`config.mk`:
```
export PLATFORM = asap7
export DESIGN_NAME = ctrl_unit_flat
export DESIGN_NICKNAME = d
export VERILOG_FILES = /design/src/rtl/ctrl_unit_if.sv /design/src/rtl/ctrl_unit.sv /design/src/flat_wrapper.sv
export SDC_FILE = /design/constraint.sdc
export NUM_CORES = 1
export LEC_CHECK = 0
export BUFFER_PORTS_ARGS = -buffer_cell BUFx4_ASAP7_75t_R
export CAP_MARGIN = 10
export CORE_ASPECT_RATIO = 0.8
export CORE_MARGIN = 1.5
export CORE_UTILIZATION = 53
export CORNER = BC
export DETAILED_ROUTE_END_ITERATION = 6
export PLACE_DENSITY = 0.95
export SYNTH_ARGS = -nofsm -noshare
export SYNTH_HDL_FRONTEND = slang
export SYNTH_SLANG_ARGS = --single-unit
```
`constraint.sdc`:
```
# times in ps, capacitances in fF
create_clock -name clk -period 500 [get_ports clk]
set_clock_uncertainty 15 [all_clocks]
set_input_delay 100 -clock clk [delete_from_list [all_inputs] [get_ports clk]]
set_output_delay 100 -clock clk [all_outputs]
set_load 0.5 [all_outputs]
```
`src/rtl/ctrl_unit_if.sv`:
```
// Control bundle between the multicycle MIPS control FSM (master) and the datapath (slave).
// Carries the decoded instruction fields and ALU flags in, and every datapath select/enable out.
interface ctrl_unit_if;
   logic [5:0] OPCODE;
   logic [5:0] FUNCT;
   logic       zero;
   logic       O;

   logic [1:0] iord;
   logic [1:0] excpControl;
   logic       memWrite;
   logic       irWrite;
   logic       mdrWrite;
   logic       abWrite;
   logic       regWrite;
   logic [2:0] srcWrite;
   logic [3:0] srcData;
   logic [1:0] aluSrcA;
   logic [1:0] aluSrcB;
   logic [2:0] aluControl;
   logic       aluOutControl;
   logic [2:0] pcSource;
   logic       pcWrite;
   logic       epcControl;
   logic [1:0] lsControl;
   logic [1:0] ssControl;
   logic       shiftSrc;
   logic       shiftAmt;
   logic       srcRead;
   logic       multControl;
   logic       divControl;
   logic [2:0] shiftControl;
   logic [1:0] excpCtrl;

   modport master (
      input  OPCODE, FUNCT, zero, O,
      output iord, excpControl, memWrite, irWrite, mdrWrite, abWrite, regWrite,
             srcWrite, srcData, aluSrcA, aluSrcB, aluControl, aluOutControl,
             pcSource, pcWrite, epcControl, lsControl, ssControl,
             shiftSrc, shiftAmt, srcRead, multControl, divControl,
             shiftControl, excpCtrl
   );

   modport slave (
      output OPCODE, FUNCT, zero, O,
      input  iord, excpControl, memWrite, irWrite, mdrWrite, abWrite, regWrite,
             srcWrite, srcData, aluSrcA, aluSrcB, aluControl, aluOutControl,
             pcSource, pcWrite, epcControl, lsControl, ssControl,
             shiftSrc, shiftAmt, srcRead, multControl, divControl,
             shiftControl, excpCtrl
   );
endinterface

```
`src/rtl/ctrl_unit.sv`:
```
// Multicycle main control FSM for the MIPS datapath: fetch, decode, R-type/addi/lw/sw/branch/jump
// execution and the invalid-opcode / overflow exception sequence.
module ctrl_unit (
   input  logic        clk,
   input  logic        reset,
   ctrl_unit_if.master bus
);

   localparam logic [5:0] OP_RTYPE = 6'h00;
   localparam logic [5:0] OP_J     = 6'h02;
   localparam logic [5:0] OP_BEQ   = 6'h04;
   localparam logic [5:0] OP_BNE   = 6'h05;
   localparam logic [5:0] OP_ADDI  = 6'h08;
   localparam logic [5:0] OP_LW    = 6'h23;
   localparam logic [5:0] OP_SW    = 6'h2B;

   localparam logic [5:0] FN_JR  = 6'h08;
   localparam logic [5:0] FN_ADD = 6'h20;
   localparam logic [5:0] FN_SUB = 6'h22;
   localparam logic [5:0] FN_AND = 6'h24;

   localparam logic [2:0] ALU_PASS = 3'b000;
   localparam logic [2:0] ALU_ADD  = 3'b001;
   localparam logic [2:0] ALU_SUB  = 3'b010;
   localparam logic [2:0] ALU_AND  = 3'b011;

   localparam logic CAUSE_INVALID  = 1'b0;
   localparam logic CAUSE_OVERFLOW = 1'b1;

   typedef enum logic [4:0] {
      S_RESET, S_FETCH, S_FETCH_WAIT, S_IR, S_DECODE,
      S_R_EXEC, S_R_WB, S_JR, S_I_EXEC, S_I_WB,
      S_ADDR, S_LW_RD, S_LW_WAIT, S_LW_MDR, S_LW_WB, S_SW,
      S_BRANCH, S_JUMP,
      S_EXC_EPC, S_EXC_RD, S_EXC_WAIT, S_EXC_MDR, S_EXC_JMP
   } state_t;

   state_t state_q, state_d;
   logic   cause_q, cause_d;

   logic isAluFunct;
   logic isArithFunct;

   assign isAluFunct   = (bus.FUNCT == FN_ADD) || (bus.FUNCT == FN_SUB) || (bus.FUNCT == FN_AND);
   assign isArithFunct = (bus.FUNCT == FN_ADD) || (bus.FUNCT == FN_SUB);

   // Next-state and exception-cause selection; the cause only changes on a transition into EXC_EPC.
   always_comb begin
      state_d = state_q;
      cause_d = cause_q;
      case (state_q)
         S_RESET:      state_d = S_FETCH;
         S_FETCH:      state_d = S_FETCH_WAIT;
         S_FETCH_WAIT: state_d = S_IR;
         S_IR:         state_d = S_DECODE;
         S_DECODE: begin
            case (bus.OPCODE)
               OP_RTYPE: begin
                  if (isAluFunct) begin
                     state_d = S_R_EXEC;
                  end else if (bus.FUNCT == FN_JR) begin
                     state_d = S_JR;
                  end else begin
                     state_d = S_EXC_EPC;
                     cause_d = CAUSE_INVALID;
                  end
               end
               OP_ADDI:       state_d = S_I_EXEC;
               OP_LW, OP_SW:  state_d = S_ADDR;
               OP_BEQ, OP_BNE: state_d = S_BRANCH;
               OP_J:          state_d = S_JUMP;
               default: begin
                  state_d = S_EXC_EPC;
                  cause_d = CAUSE_INVALID;
               end
            endcase
         end
         S_R_EXEC: begin
            if (bus.O && isArithFunct) begin
               state_d = S_EXC_EPC;
               cause_d = CAUSE_OVERFLOW;
            end else begin
               state_d = S_R_WB;
            end
         end
         S_I_EXEC: begin
            if (bus.O) begin
               state_d = S_EXC_EPC;
               cause_d = CAUSE_OVERFLOW;
            end else begin
               state_d = S_I_WB;
            end
         end
         S_ADDR:     state_d = (bus.OPCODE == OP_LW) ? S_LW_RD : S_SW;
         S_LW_RD:    state_d = S_LW_WAIT;
         S_LW_WAIT:  state_d = S_LW_MDR;
         S_LW_MDR:   state_d = S_LW_WB;
         S_EXC_EPC:  state_d = S_EXC_RD;
         S_EXC_RD:   state_d = S_EXC_WAIT;
         S_EXC_WAIT: state_d = S_EXC_MDR;
         S_EXC_MDR:  state_d = S_EXC_JMP;
         S_R_WB, S_I_WB, S_JR, S_LW_WB, S_SW, S_BRANCH, S_JUMP, S_EXC_JMP:
                     state_d = S_FETCH;
         default:    state_d = S_RESET;
      endcase
   end

   // State and cause registers; reset parks the FSM in RESET so the $sp init runs once released.
   always_ff @(posedge clk or posedge reset) begin
      if (reset) begin
         state_q <= S_RESET;
         cause_q <= CAUSE_INVALID;
      end else begin
         state_q <= state_d;
         cause_q <= cause_d;
      end
   end

   // Moore decode of the datapath controls; reset level blanks everything so no write can slip out.
   always_comb begin
      bus.iord          = 2'd0;
      bus.excpControl   = 2'd0;
      bus.memWrite      = 1'b0;
      bus.irWrite       = 1'b0;
      bus.mdrWrite      = 1'b0;
      bus.abWrite       = 1'b0;
      bus.regWrite      = 1'b0;
      bus.srcWrite      = 3'd0;
      bus.srcData       = 4'd0;
      bus.aluSrcA       = 2'd0;
      bus.aluSrcB       = 2'd0;
      bus.aluControl    = ALU_PASS;
      bus.aluOutControl = 1'b0;
      bus.pcSource      = 3'd0;
      bus.pcWrite       = 1'b0;
      bus.epcControl    = 1'b0;
      bus.lsControl     = 2'd0;
      bus.ssControl     = 2'd0;
      if (!reset) begin
         case (state_q)
            S_RESET: begin
               bus.srcWrite = 3'd2;
               bus.srcData  = 4'd8;
               bus.regWrite = 1'b1;
            end
            S_FETCH: begin
               bus.iord       = 2'd0;
               bus.aluSrcA    = 2'd0;
               bus.aluSrcB    = 2'd1;
               bus.aluControl = ALU_ADD;
               bus.pcSource   = 3'd0;
               bus.pcWrite    = 1'b1;
            end
            S_IR: bus.irWrite = 1'b1;
            S_DECODE: begin
               bus.abWrite       = 1'b1;
               bus.aluSrcA       = 2'd0;
               bus.aluSrcB       = 2'd3;
               bus.aluControl    = ALU_ADD;
               bus.aluOutControl = 1'b1;
            end
            S_R_EXEC: begin
               bus.aluSrcA       = 2'd1;
               bus.aluSrcB       = 2'd0;
               bus.aluOutControl = 1'b1;
               case (bus.FUNCT)
                  FN_SUB:  bus.aluControl = ALU_SUB;
                  FN_AND:  bus.aluControl = ALU_AND;
                  default: bus.aluControl = ALU_ADD;
               endcase
            end
            S_R_WB: begin
               bus.srcWrite = 3'd1;
               bus.srcData  = 4'd0;
               bus.regWrite = 1'b1;
            end
            S_JR: begin
               bus.aluSrcA    = 2'd1;
               bus.aluControl = ALU_PASS;
               bus.pcSource   = 3'd0;
               bus.pcWrite    = 1'b1;
            end
            S_I_EXEC, S_ADDR: begin
               bus.aluSrcA       = 2'd1;
               bus.aluSrcB       = 2'd2;
               bus.aluControl    = ALU_ADD;
               bus.aluOutControl = 1'b1;
            end
            S_I_WB: begin
               bus.srcWrite = 3'd0;
               bus.srcData  = 4'd0;
               bus.regWrite = 1'b1;
            end
            S_LW_RD:  bus.iord = 2'd1;
            S_LW_MDR: bus.mdrWrite = 1'b1;
            S_LW_WB: begin
               bus.srcData   = 4'd1;
               bus.lsControl = 2'd0;
               bus.srcWrite  = 3'd0;
               bus.regWrite  = 1'b1;
            end
            S_SW: begin
               bus.iord      = 2'd1;
               bus.memWrite  = 1'b1;
               bus.ssControl = 2'd0;
            end
            S_BRANCH: begin
               bus.aluSrcA    = 2'd1;
               bus.aluSrcB    = 2'd0;
               bus.aluControl = ALU_SUB;
               bus.pcSource   = 3'd1;
               bus.pcWrite    = bus.zero ^ (bus.OPCODE == OP_BNE);
            end
            S_JUMP: begin
               bus.pcSource = 3'd2;
               bus.pcWrite  = 1'b1;
            end
            // PC already points past the faulting instruction, so subtracting 4 recovers its address.
            S_EXC_EPC: begin
               bus.aluSrcA    = 2'd0;
               bus.aluSrcB    = 2'd1;
               bus.aluControl = ALU_SUB;
               bus.epcControl = 1'b1;
            end
            S_EXC_RD: begin
               bus.iord        = 2'd2;
               bus.excpControl = {1'b0, cause_q};
            end
            S_EXC_MDR: bus.mdrWrite = 1'b1;
            S_EXC_JMP: begin
               bus.pcSource  = 3'd3;
               bus.lsControl = 2'd2;
               bus.pcWrite   = 1'b1;
            end
            default: ;
         endcase
      end
   end

   // Shift, multiply/divide and extended exception controls are unused in this revision.
   assign bus.shiftSrc     = 1'b0;
   assign bus.shiftAmt     = 1'b0;
   assign bus.srcRead      = 1'b0;
   assign bus.multControl  = 1'b0;
   assign bus.divControl   = 1'b0;
   assign bus.shiftControl = 3'd0;
   assign bus.excpCtrl     = 2'd0;

endmodule
```
`src/flat_wrapper.sv`:
```
// flat-port wrapper written by rule: the top's interface ports become plain ports
module ctrl_unit_flat 
  (clk, reset, bus_OPCODE, bus_FUNCT, bus_zero, bus_O, bus_iord, bus_excpControl, bus_memWrite, bus_irWrite, bus_mdrWrite, bus_abWrite, bus_regWrite, bus_srcWrite, bus_srcData, bus_aluSrcA, bus_aluSrcB, bus_aluControl, bus_aluOutControl, bus_pcSource, bus_pcWrite, bus_epcControl, bus_lsControl, bus_ssControl, bus_shiftSrc, bus_shiftAmt, bus_srcRead, bus_multControl, bus_divControl, bus_shiftControl, bus_excpCtrl);
  ctrl_unit_if bus_i ();
  input  logic clk;
  input  logic reset;
  input wire logic [$bits(bus_i.OPCODE)-1:0] bus_OPCODE;
  input wire logic [$bits(bus_i.FUNCT)-1:0] bus_FUNCT;
  input wire logic [$bits(bus_i.zero)-1:0] bus_zero;
  input wire logic [$bits(bus_i.O)-1:0] bus_O;
  output wire logic [$bits(bus_i.iord)-1:0] bus_iord;
  output wire logic [$bits(bus_i.excpControl)-1:0] bus_excpControl;
  output wire logic [$bits(bus_i.memWrite)-1:0] bus_memWrite;
  output wire logic [$bits(bus_i.irWrite)-1:0] bus_irWrite;
  output wire logic [$bits(bus_i.mdrWrite)-1:0] bus_mdrWrite;
  output wire logic [$bits(bus_i.abWrite)-1:0] bus_abWrite;
  output wire logic [$bits(bus_i.regWrite)-1:0] bus_regWrite;
  output wire logic [$bits(bus_i.srcWrite)-1:0] bus_srcWrite;
  output wire logic [$bits(bus_i.srcData)-1:0] bus_srcData;
  output wire logic [$bits(bus_i.aluSrcA)-1:0] bus_aluSrcA;
  output wire logic [$bits(bus_i.aluSrcB)-1:0] bus_aluSrcB;
  output wire logic [$bits(bus_i.aluControl)-1:0] bus_aluControl;
  output wire logic [$bits(bus_i.aluOutControl)-1:0] bus_aluOutControl;
  output wire logic [$bits(bus_i.pcSource)-1:0] bus_pcSource;
  output wire logic [$bits(bus_i.pcWrite)-1:0] bus_pcWrite;
  output wire logic [$bits(bus_i.epcControl)-1:0] bus_epcControl;
  output wire logic [$bits(bus_i.lsControl)-1:0] bus_lsControl;
  output wire logic [$bits(bus_i.ssControl)-1:0] bus_ssControl;
  output wire logic [$bits(bus_i.shiftSrc)-1:0] bus_shiftSrc;
  output wire logic [$bits(bus_i.shiftAmt)-1:0] bus_shiftAmt;
  output wire logic [$bits(bus_i.srcRead)-1:0] bus_srcRead;
  output wire logic [$bits(bus_i.multControl)-1:0] bus_multControl;
  output wire logic [$bits(bus_i.divControl)-1:0] bus_divControl;
  output wire logic [$bits(bus_i.shiftControl)-1:0] bus_shiftControl;
  output wire logic [$bits(bus_i.excpCtrl)-1:0] bus_excpCtrl;
  assign bus_i.OPCODE = bus_OPCODE;
  assign bus_i.FUNCT = bus_FUNCT;
  assign bus_i.zero = bus_zero;
  assign bus_i.O = bus_O;
  assign bus_iord = bus_i.iord;
  assign bus_excpControl = bus_i.excpControl;
  assign bus_memWrite = bus_i.memWrite;
  assign bus_irWrite = bus_i.irWrite;
  assign bus_mdrWrite = bus_i.mdrWrite;
  assign bus_abWrite = bus_i.abWrite;
  assign bus_regWrite = bus_i.regWrite;
  assign bus_srcWrite = bus_i.srcWrite;
  assign bus_srcData = bus_i.srcData;
  assign bus_aluSrcA = bus_i.aluSrcA;
  assign bus_aluSrcB = bus_i.aluSrcB;
  assign bus_aluControl = bus_i.aluControl;
  assign bus_aluOutControl = bus_i.aluOutControl;
  assign bus_pcSource = bus_i.pcSource;
  assign bus_pcWrite = bus_i.pcWrite;
  assign bus_epcControl = bus_i.epcControl;
  assign bus_lsControl = bus_i.lsControl;
  assign bus_ssControl = bus_i.ssControl;
  assign bus_shiftSrc = bus_i.shiftSrc;
  assign bus_shiftAmt = bus_i.shiftAmt;
  assign bus_srcRead = bus_i.srcRead;
  assign bus_multControl = bus_i.multControl;
  assign bus_divControl = bus_i.divControl;
  assign bus_shiftControl = bus_i.shiftControl;
  assign bus_excpCtrl = bus_i.excpCtrl;
  ctrl_unit u_core (.clk(clk), .reset(reset), .bus(bus_i));
endmodule
```
# Yosys cells after proc, flatten, opt, wreduce, memory -nomap -nowiden
# Index checks and enable logic that the tools add are counted.
# classes
n_eq_ne	37
n_reduce_logical	21
mux	48
bitwise	1
# op_table
op	n
one-hot mux 5 bit (15 select lines)	1
equality test 5 x 4 -> 1 bit (second input constant)	8
equality test 5 bit (second input constant)	7
equality test 6 bit (second input constant)	5
one-hot mux 5 bit (5 select lines)	1
two-way mux 1 bit	21
equality test 5 x 3 -> 1 bit (second input constant)	4
two-way mux 5 bit	4
OR reduction 4 bit	4
OR reduction 2 bit	7
equality test 6 x 3 -> 1 bit (second input constant)	2
equality test 6 x 4 -> 1 bit (second input constant)	2
two-way mux 2 bit	6
two-way mux 3 bit	4
one-hot mux 2 bit (2 select lines)	3
one-hot mux 2 bit (3 select lines)	2
equality test 5 x 2 -> 1 bit (second input constant)	2
one-hot mux 3 bit (3 select lines)	1
OR reduction 9 bit	1
one-hot mux 4 bit (2 select lines)	1
equality test 6 x 2 -> 1 bit (second input constant)	1
logical NOT 6 bit	1
!= test 3 bit (second input constant)	2
AND reduction 6 bit	1
13 further kinds	16
# word_totals
input_bits	16
output_inout_bits	43
register_bits	6
word_cells	109

# Depth between registers and ports, before layout
# Gate-level depths: netlist of the first run.
# depth
ltp_word	6
depth_mapped	6
ltp_nobuf	5

# Worst setup path before layout of the first run
# Ideal clock, no wire load.
# synth_timing
path_type	input port to output port
from	input port bus_OPCODE[5]
to	output port bus_pcWrite
cell_stages	6
arrival_ps	214.6
path_slack_ps	170.4
required_time_ps	385.0
n_path_buf	1
path_cell_list	BUFx6f NOR2x1 AND5x1 XOR2x2 AND4x1 OA21x2
# synth_between
elab_chain_cells	4
# synth_lines
item	line_no	text
start: declaration	flat_wrapper.sv:7	input wire logic [$bits(bus_i.OPCODE)-1:0] bus_OPCODE;
equality test 6 x 3 -> 1 bit	ctrl_unit.sv:212	bus.pcWrite = bus.zero ^ (bus.OPCODE == OP_BNE);
bitwise XOR 1 bit	ctrl_unit.sv:212	
one-hot mux 1 bit (2 select lines)	ctrl_unit.sv:140	case (state_q)
two-way mux 1 bit	ctrl_unit.sv:139	if (!reset) begin
end: declaration	flat_wrapper.sv:25	output wire logic [$bits(bus_i.pcWrite)-1:0] bus_pcWrite;
# No other way between the ends.

# Worst setup path in the final report of the first run
# layout_timing
from	register u_core.state_q[2]
to	output port bus_aluOutControl
# layout_between
elab_chain_cells	4
word_cells_on_any_way	7
classes_between	eq/ne (4); mux (2); reduce/logical (1)
# layout_lines
item	line_no	text
start: declaration	ctrl_unit.sv:38	state_t state_q, state_d;
start signal: assignment	ctrl_unit.sv:114	state_q <= state_d;
equality test 5 x 3 -> 1 bit / equality test 5 x 4 -> 1 bit (equally long branches)	ctrl_unit.sv:140	
OR reduction 4 bit (no source line) (*)	-	
two-way mux 1 bit (*)	ctrl_unit.sv:140	
two-way mux 1 bit (*)	ctrl_unit.sv:139	
end: declaration	flat_wrapper.sv:23	output wire logic [$bits(bus_i.aluOutControl)-1:0] bus_aluOutControl;
# Every way passes the cells marked *; elsewhere a longest branch is shown, timed or not.

==> reports/qor.log, run 1 <==
qor: status.run_status complete, no violations
qor: critical_path.critical-path-max-stage-delay 79 ps
qor: clock_tree.cts_resized 0
qor: detailed_routing.m2Wirelength 141 um
qor: hold_path.hold_path_startpoint u_core.cause_q$_DFFE_PP0P_
qor: timing.setup-tns-final 0 ps
qor: critical_path.critical_path.slowest_cell DFFASRHQNx1_ASAP7_75t_R
qor: synthesis.synth.lib_cells_used.distinct 34
qor: finish.drive_above_1_share 0.392
qor: detailed_routing.drc 0
qor: power.comb_power_share 0.699
qor: timing.grt_setup_unrepaired no
qor: critical_path.startpoint_to_endpoint_class_of_the_critical_path reg2out
qor: floorplan.placeableCoreArea 31.2 sq um
qor: critical_path.cp_data_required_time 385 ps
qor: floorplan.die-height 8.16 um
qor: clock_tree.cts_root_buf BUFx2_ASAP7_75t_R
qor: finish.post_layout_inst_area 21.5 sq um
qor: detailed_routing.drt_iter0_drc 37
qor: power.power.share.clock 0.061
qor: floorplan.boundary_pin_count 59
qor: critical_path.regToRegEndpoint u_core.cause_q$_DFFE_PP0P_
qor: critical_path.cp_cell_sequence INVx1 -> AND3x1 -> OA21x2 -> OR2x2 -> BUFx4
qor: critical_path.timing.reg2reg.setup_slack 248 ps
qor: power.ir_worst_vdd 2.39 mV
qor: detailed_routing.detailedRoute.firstPassIterationCount 4
qor: floorplan.die_x 9.45 um
qor: clock_tree.cts_buffer_depth 2
qor: timing.worst_margin_slew 103 ps
qor: critical_path.critical_path_arrival 252 ps
qor: hold_path.hold_end u_core.cause_q$_DFFE_PP0P_
qor: clock_tree.cts_setup_buffers 0
qor: clock_tree.worstSkewPairLatency 26 ps
qor: finish.final-instance-count-excl-fill 245
qor: timing.achievable-frequency 2730 MHz
qor: clock_tree.tritoncts_num_sinks 6
qor: power.power_switching_share 0.433
qor: global_routing.grt-ovfl-total 0
qor: finish.num-nets-final 227
qor: clock_tree.ctsHtreeMaxLevel 1
qor: timing.setup_violations_final 0
qor: timing.number_of_pins_with_negative_max_slew_slack_in_the_final_report 0
qor: floorplan.initial_core_utilization 0.564
qor: detailed_routing.ant_nets 0
qor: placed_design.port_buffers 38
qor: synthesis.synthTopCellsByArea DFFASRHQNx1_ASAP7_75t_R (13%), BUFx2_ASAP7_75t_R (12%), AND2x2_ASAP7_75t_R (7.9%)
qor: placed_design.place_inst 242
qor: critical_path.timing.critical_path.from_type register
qor: detailed_routing.detailroute.wirelength.m4 62 um
qor: critical_path.ff2ff_path_depth 5
qor: critical_path.r2r_start u_core.state_q[2]$_DFF_PP0_
qor: floorplan.die_ar 77.0 sq um
qor: power.power_density 10700 nW/um^2
qor: timing.hold_violations 0
qor: clock_tree.cts_hold_buffers 0
qor: power.cellLeakagePower 13.4 nW
qor: synthesis.yosysWarningCount 1
qor: global_routing.vias_in_the_first_global_route 1464
qor: flow_run.drv_cap 0
qor: finish.syn_to_final_growth 22.3%
qor: placed_design.dpl_cell_area 21.3 sq um
qor: synthesis.synthesized_area_per_cell 0.101 sq um
qor: synthesis.synth_area_leader DFFASRHQNx1_ASAP7_75t_R
qor: synthesis.postSynthRegisterBits 6
qor: timing.max_slew_margin 0.679
qor: clock_tree.cts_tree built
qor: power.design_power_total 0.000231 W
qor: synthesis.yosysTopAreaCellShare 0.129
qor: timing.timing.final.crit_share 0.734
qor: clock_tree.cts_bufs_inserted 3
qor: power.seq_power_share 0.240
qor: detailed_routing.route.detailed.wl_per_inst 1.72 um
qor: finish.post-route-util 0.690
qor: detailed_routing.via_density_per_instance 6.98
qor: floorplan.placement_rows 18
qor: synthesis.post_synth_instance_area 17.6 sq um
qor: detailed_routing.route.vias.total 1711
qor: power.power.internal 0.000131 W
qor: finish.n_antenna_cell 0
qor: detailed_routing.topRoutingLayerUsed M5
qor: global_routing.globalRouteTotalUtil 0.0653
qor: power.power_switching 0.0000999 W
qor: clock_tree.clk_pin_slew 9 ps
qor: placed_design.routabilityCongestion 0.491
qor: placed_design.place.detailed.hpwl 344 um
qor: detailed_routing.m3_wire_length 194 um
qor: hold_path.timing.hold.worst.class reg2reg
qor: critical_path.worstSetupEndpointType output port
qor: hold_path.timing.hold.worst_path_depth 2
qor: timing.period_minus_slack 367 ps
qor: detailed_routing.finalWirelength 421 um
qor: global_routing.grt_first_pass_wirelength 669 um
qor: synthesis.postSynthCellCount 174
qor: global_routing.grt_max_degree 21
qor: synthesis.sequential_share_of_the_synthesized_area 0.129
qor: critical_path.worst_path_maximum_fanout 17
-- power groups by stage --
| stage | Clock (W) | Sequential, W | Combinational, W |
|---|---|---|---|
| 4_1_cts | 0.0000143 | 0.0000553 | 0.000161 |
| 2_1_floorplan | 0 | 0.0000361 | 0.000150 |
| 3_5_place_dp | 0 | 0.0000555 | 0.000160 |
| 6_report | 0.0000140 | 0.0000555 | 0.000161 |
| 5_1_grt | 0.0000150 | 0.0000570 | 0.000167 |
| 3_3_place_gp | 0 | 0.0000552 | 0.000159 |
-- sequential cells by signal, indices dropped and copies added, names as in the netlist --
name,count
u_core.state_q,5
u_core.cause_q,1
-- area by class of cell --
cell class                      instances  area, sq um
Clock buffer                            3        0.219
Fill cell                             183         9.70
Inverter                               18        0.787
Multi-Input combinational cell        118         12.2
Sequential cell                         6         2.27
Tap cell                               36         1.05
Tie cell                               26         1.14
Timing Repair Buffer                   38         3.88
-- worst max path at each step --
stage | from | depth (start not counted) | end
floorplan | bus_OPCODE[5] | 6 | bus_pcWrite
global placement | bus_OPCODE[5] | 7 | bus_pcWrite
detailed placement | bus_OPCODE[5] | 7 | bus_pcWrite
CTS | u_core.state_q[2]$_DFF_PP0_ | 5 | bus_aluOutControl
global route | u_core.state_q[2]$_DFF_PP0_ | 5 | bus_aluOutControl
finish | u_core.state_q[2]$_DFF_PP0_ | 5 | bus_aluOutControl
-- per-stage QoR --
| step | worst slack (ps) | hold WS [ps] |
|---|---|---|
| after floorplan | 170 | 40.0 |
| after global placement | 141 | 42.1 |
| after detailed placement | 140 | 41.9 |
| after CTS | 139 | 42.1 |
| after global routing | 128 | 42.8 |
| final | 133 | 42.0 |
-- critical path, delay by kind of cell (launching register included) --
family / cells / cell delay (ps)
compound gates: 1 / 24
buf+inv: 2 / 60
flops: 1 / 79
simple gates: 2 / 56
-- layout by cell type (no fill, tap or decap) --
cell,instances
AO22x1_ASAP7_75t_R,1
OAI22x1_ASAP7_75t_R,1
OR3x2_ASAP7_75t_R,1
BUFx4_ASAP7_75t_R,38
AOI211x1_ASAP7_75t_R,2
TIELOx1_ASAP7_75t_R,20
AOI21x1_ASAP7_75t_R,1
XNOR2x2_ASAP7_75t_R,3
AO32x1_ASAP7_75t_R,7
AND2x2_ASAP7_75t_R,16
OR2x2_ASAP7_75t_R,5
TIEHIx1_ASAP7_75t_R,6
AO21x1_ASAP7_75t_R,11
OR5x1_ASAP7_75t_R,2
AO221x1_ASAP7_75t_R,1
OA22x2_ASAP7_75t_R,1
INVx1_ASAP7_75t_R,18
OA211x2_ASAP7_75t_R,3
AND4x1_ASAP7_75t_R,8
AND5x1_ASAP7_75t_R,4
OR4x1_ASAP7_75t_R,4
OAI21x1_ASAP7_75t_R,1
BUFx2_ASAP7_75t_R,3
XOR2x2_ASAP7_75t_R,2
OR3x1_ASAP7_75t_R,9
NOR3x1_ASAP7_75t_R,1
NAND2x1_ASAP7_75t_R,4
DFFASRHQNx1_ASAP7_75t_R,6
OA21x2_ASAP7_75t_R,8
NOR2x1_ASAP7_75t_R,6
AND3x1_ASAP7_75t_R,14
AO33x2_ASAP7_75t_R,1
AO211x2_ASAP7_75t_R,1
-- cells in the mapped netlist --
cell,count
AND2x2_ASAP7_75t_R,16
AND3x1_ASAP7_75t_R,14
AND4x1_ASAP7_75t_R,8
AND5x1_ASAP7_75t_R,4
AO211x2_ASAP7_75t_R,1
AO21x1_ASAP7_75t_R,11
AO221x1_ASAP7_75t_R,1
AO22x1_ASAP7_75t_R,1
AO32x1_ASAP7_75t_R,7
AO33x2_ASAP7_75t_R,1
AOI211x1_ASAP7_75t_R,2
AOI21x1_ASAP7_75t_R,1
BUFx2_ASAP7_75t_R,28
BUFx3_ASAP7_75t_R,1
BUFx6f_ASAP7_75t_R,1
DFFASRHQNx1_ASAP7_75t_R,6
INVx1_ASAP7_75t_R,18
NAND2x1_ASAP7_75t_R,4
NOR2x1_ASAP7_75t_R,6
NOR3x1_ASAP7_75t_R,1
OA211x2_ASAP7_75t_R,3
OA21x2_ASAP7_75t_R,8
OA22x2_ASAP7_75t_R,1
OAI21x1_ASAP7_75t_R,1
OAI22x1_ASAP7_75t_R,1
OR2x2_ASAP7_75t_R,5
OR3x1_ASAP7_75t_R,9
OR3x2_ASAP7_75t_R,1
OR4x1_ASAP7_75t_R,4
OR5x1_ASAP7_75t_R,2
TIEHIx1_ASAP7_75t_R,1
TIELOx1_ASAP7_75t_R,1
XNOR2x2_ASAP7_75t_R,3
XOR2x2_ASAP7_75t_R,2
-- per-layer routing --
layer,vias up,track usage
M1,650,-
M2,866,0.144
M3,162,0.125
M4,33,0.0287
M5,0,0.0208
M6,0,0
M7,-,0
-- cell families after synthesis --
group | synth area share
other | 0.00497
AOI/OAI and AO/OA | 0.254
xor gates and xnor gates | 0.0455
DFF | 0.129
buffers and inverters | 0.174
and+or+nand+nor | 0.392
Note: power is estimated with default switching activity, not from simulation.
==> run 2, diff against run 1 <==
--- a/config.mk
+++ b/config.mk
@@ -9,7 +9,7 @@
 export CAP_MARGIN = 10
 export CORE_ASPECT_RATIO = 0.8
 export CORE_MARGIN = 1.5
-export CORE_UTILIZATION = 53
+export CORE_UTILIZATION = 50
 export CORNER = BC
 export DETAILED_ROUTE_END_ITERATION = 6
 export PLACE_DENSITY = 0.95
==> constraint.sdc (replaced) <==
# times in ps, capacitances in fF
create_clock -name clk -period 376 [get_ports clk]
set_clock_uncertainty 15 [all_clocks]
set_input_delay 75.2 -clock clk [delete_from_list [all_inputs] [get_ports clk]]
set_output_delay 75.2 -clock clk [all_outputs]
set_load 0.5 [all_outputs]
==> reports/qor.log, run 2 (synthesis results as in run 1) <==
qor: timing.setup-tns-final 0 ps [unchanged]
qor: placed_design.place_inst 247 [+2.1%]
qor: placed_design.place.detailed.hpwl 364 um [+5.7%]
qor: power.comb_power_share 0.734 [+0.035]
qor: finish.layout.cells.most_common BUFx4_ASAP7_75t_R
qor: floorplan.die-height 8.31 um [+1.9%]
qor: timing.period_minus_slack 325 ps
qor: critical_path.cp_cell_sequence BUFx3 -> AND3x1 -> AND3x1 -> OA21x2 -> OR2x2 -> BUFx4
qor: critical_path.cp_data_required_time 286 ps [-99 ps]
qor: timing.setup_violations_final 0 [unchanged]
qor: hold_path.hold_path_startpoint u_core.cause_q$_DFFE_PP0P_
qor: clock_tree.cts_root_buf BUFx2_ASAP7_75t_R
qor: critical_path.worst_path_maximum_fanout 10 [-7]
qor: global_routing.grt-ovfl-total 0 [unchanged]
qor: critical_path.r2r_start u_core.state_q[0]$_DFF_PP0_
qor: detailed_routing.drc 0 [unchanged]
qor: finish.largest_register_ffs 5 [unchanged]
qor: finish.num-nets-final 230 [+1.3%]
qor: hold_path.timing.hold.worst.class reg2reg
qor: floorplan.placeableCoreArea 33.8 sq um [+8.2%]
qor: critical_path.cp_top_family simple AND/OR/NAND/NOR gates
qor: detailed_routing.via_density_per_instance 6.60 [-5.4%]
qor: power.power_density 14300 nW/um^2 [+33%]
qor: timing.number_of_pins_with_negative_max_slew_slack_in_the_final_report 0 [unchanged]
qor: finish.post-route-util 0.647 [-0.0429]
qor: floorplan.placement_rows 19 [+1]
qor: critical_path.timing.critical_path.from_type register
qor: clock_tree.cts_hold_buffers 0 [unchanged]
qor: floorplan.boundary_pin_count 59 [unchanged]
qor: timing.max_slew_margin 0.699 [+0.0191]
qor: clock_tree.worstSkewPairLatency 26 ps [about the same]
qor: global_routing.grt_first_pass_wirelength 698 um [+4.3%]
qor: critical_path.critical-path-top-cell-by-count AND3x1_ASAP7_75t_R
qor: hold_path.timing.hold.worst_path_depth 2 [unchanged]
qor: detailed_routing.detailedRoute.firstPassIterationCount 2 [-2]
qor: detailed_routing.m2Wirelength 152 um [+7.8%]
qor: critical_path.timing.reg2reg.setup_slack 149 ps [-99 ps]
qor: power.seq_power_share 0.206 [-0.034]
qor: timing.final_critical_path_setup_slack 50.7 ps [-82.5 ps]
qor: finish.final-instance-count-excl-fill 250 [+2.0%]
qor: timing.achievable-frequency 3070 MHz
qor: detailed_routing.topRoutingLayerUsed M5
qor: detailed_routing.route.detailed.wl_per_inst 1.70 um [-0.84%]
qor: critical_path.worstSetupEndpointType output port
qor: clock_tree.cts_bufs_inserted 3 [unchanged]
qor: detailed_routing.detailroute.wirelength.m4 64 um [+3.2%]
qor: finish.regMostFlops u_core.state_q
qor: clock_tree.tritoncts_num_sinks 6 [unchanged]
qor: detailed_routing.route.vias.total 1651 [-3.5%]
qor: timing.timing.final.crit_share 0.865
qor: clock_tree.cts_resized 0 [unchanged]
qor: power.power_switching 0.000134 W [+34%]
qor: placed_design.port_buffers 38 [unchanged]
qor: placed_design.routabilityCongestion 0.496 [+1.0%]
qor: finish.filler_cell_count 225 [+23%]
qor: timing.hold_violations 0 [unchanged]
qor: critical_path.regToRegEndpoint u_core.cause_q$_DFFE_PP0P_
qor: critical_path.worstPathBufferInverterCount 2 [unchanged]
qor: timing.grt_setup_unrepaired no
qor: critical_path.critical_path_arrival 235 ps [-17 ps]
qor: power.cellLeakagePower 13.7 nW [+2.4%]
qor: clock_tree.cts_buffer_depth 2 [unchanged]
qor: finish.n_antenna_cell 0 [unchanged]
qor: clock_tree.clk_pin_slew 9 ps [about the same]
qor: floorplan.die_ar 80.0 sq um [+3.9%]
qor: hold_path.hold_end u_core.cause_q$_DFFE_PP0P_
qor: finish.commonest_cells_after_routing_fill_and_taps_aside BUFx4_ASAP7_75t_R (38), TIELOx1_ASAP7_75t_R (20), INVx1_ASAP7_75t_R (18)
qor: detailed_routing.drt_iter0_drc 28 [-24%]
qor: detailed_routing.ant_nets 0 [unchanged]
qor: finish.syn_to_final_growth 24.1%
qor: power.ir_worst_vdd 4.28 mV [+79%]
qor: timing.worst_margin_slew 96.5 ps [-6.11 ps]
qor: clock_tree.ctsHtreeMaxLevel 1 [unchanged]
qor: power.power.share.clock 0.060 [about the same]
qor: clock_tree.cts_setup_buffers 0 [unchanged]
qor: global_routing.globalRouteTotalUtil 0.0667 [+0.00139]
qor: critical_path.ff2ff_path_depth 5 [unchanged]
qor: power.power.internal 0.000178 W [+36%]
qor: finish.drive_above_1_share 0.401 [+0.00860]
qor: global_routing.vias_in_the_first_global_route 1478 [+0.96%]
qor: detailed_routing.finalWirelength 426 um [+1.2%]
qor: critical_path.startpoint_to_endpoint_class_of_the_critical_path reg2out
qor: flow_run.drv_cap 0 [unchanged]
qor: critical_path.critical_path.slowest_cell DFFASRHQNx1_ASAP7_75t_R
qor: global_routing.grt_max_degree 21 [unchanged]
qor: power.power_switching_share 0.429 [-0.00355]
qor: detailed_routing.m3_wire_length 190 um [-2.1%]
qor: status.run_status complete, no violations
qor: floorplan.die_x 9.64 um [+2.0%]
qor: finish.biggestRegsByFlops u_core.state_q x5, u_core.cause_q x1
qor: floorplan.initial_core_utilization 0.521 [-0.0428]
qor: critical_path.critical-path-max-stage-delay 61 ps [-18 ps]
qor: placed_design.dpl_worst_slack 66.4 ps [-74.0 ps]
qor: clock_tree.cts_tree built
-- run 2: worst min-delay path: cells and delay by family (launching register included) --
kind                   cells  cell delay, ps
AO/OA/AOI/OAI              1              22
buffers and inverters      1               9
flip-flops                 1              37
-- run 2: routing by layer --
metal  track usage  vias to the layer above
M4          0.0340                       27
M5          0.0134                        0
M6               0                        0
M3           0.128                      151
M1               -                      656
M2           0.150                      817
M7               0                        -
-- run 2: how the worst max path moves through the flow --
stage	from	end	depth (start not counted)
2_1_floorplan	bus_OPCODE[5]	bus_pcWrite	6
3_3_place_gp	bus_OPCODE[5]	bus_pcWrite	7
3_5_place_dp	bus_OPCODE[5]	bus_pcWrite	7
4_1_cts	u_core.state_q[0]$_DFF_PP0_	bus_aluOutControl	6
5_1_grt	u_core.state_q[0]$_DFF_PP0_	bus_aluOutControl	6
6_report	u_core.state_q[0]$_DFF_PP0_	bus_aluOutControl	6
-- run 2: per-stage QoR --
step	hold slack [ps]	power [W]	cell area (sq um)
finish	42.3	0.000312	21.9
CTS	43.0	0.000311	21.9
floorplan	40.0	0.000247	18.7
global placement	41.6	0.000290	21.6
detailed placement	42.7	0.000292	21.6
global route	44.6	0.000324	21.9
-- run 2: area by class of cell --
type / instances / area (sq um) / share of cell area
tie cells: 26 / 1.14 / 0.0520
repair buffers: 41 / 4.14 / 0.189
flip-flops and latches: 6 / 2.27 / 0.104
inverters: 18 / 0.787 / 0.0360
clock buffers: 3 / 0.219 / 0.0100
multi-input cells: 118 / 12.2 / 0.558
well taps: 38 / 1.11 / 0.0507
-- run 2: power groups by stage --
stage | Sequential [W] | Clock [W] | Combinational (W)
2_1_floorplan | 0.0000480 | 0 | 0.000199
3_3_place_gp | 0.0000640 | 0 | 0.000226
3_5_place_dp | 0.0000644 | 0 | 0.000227
4_1_cts | 0.0000640 | 0.0000190 | 0.000228
5_1_grt | 0.0000659 | 0.0000200 | 0.000238
6_report | 0.0000642 | 0.0000186 | 0.000229
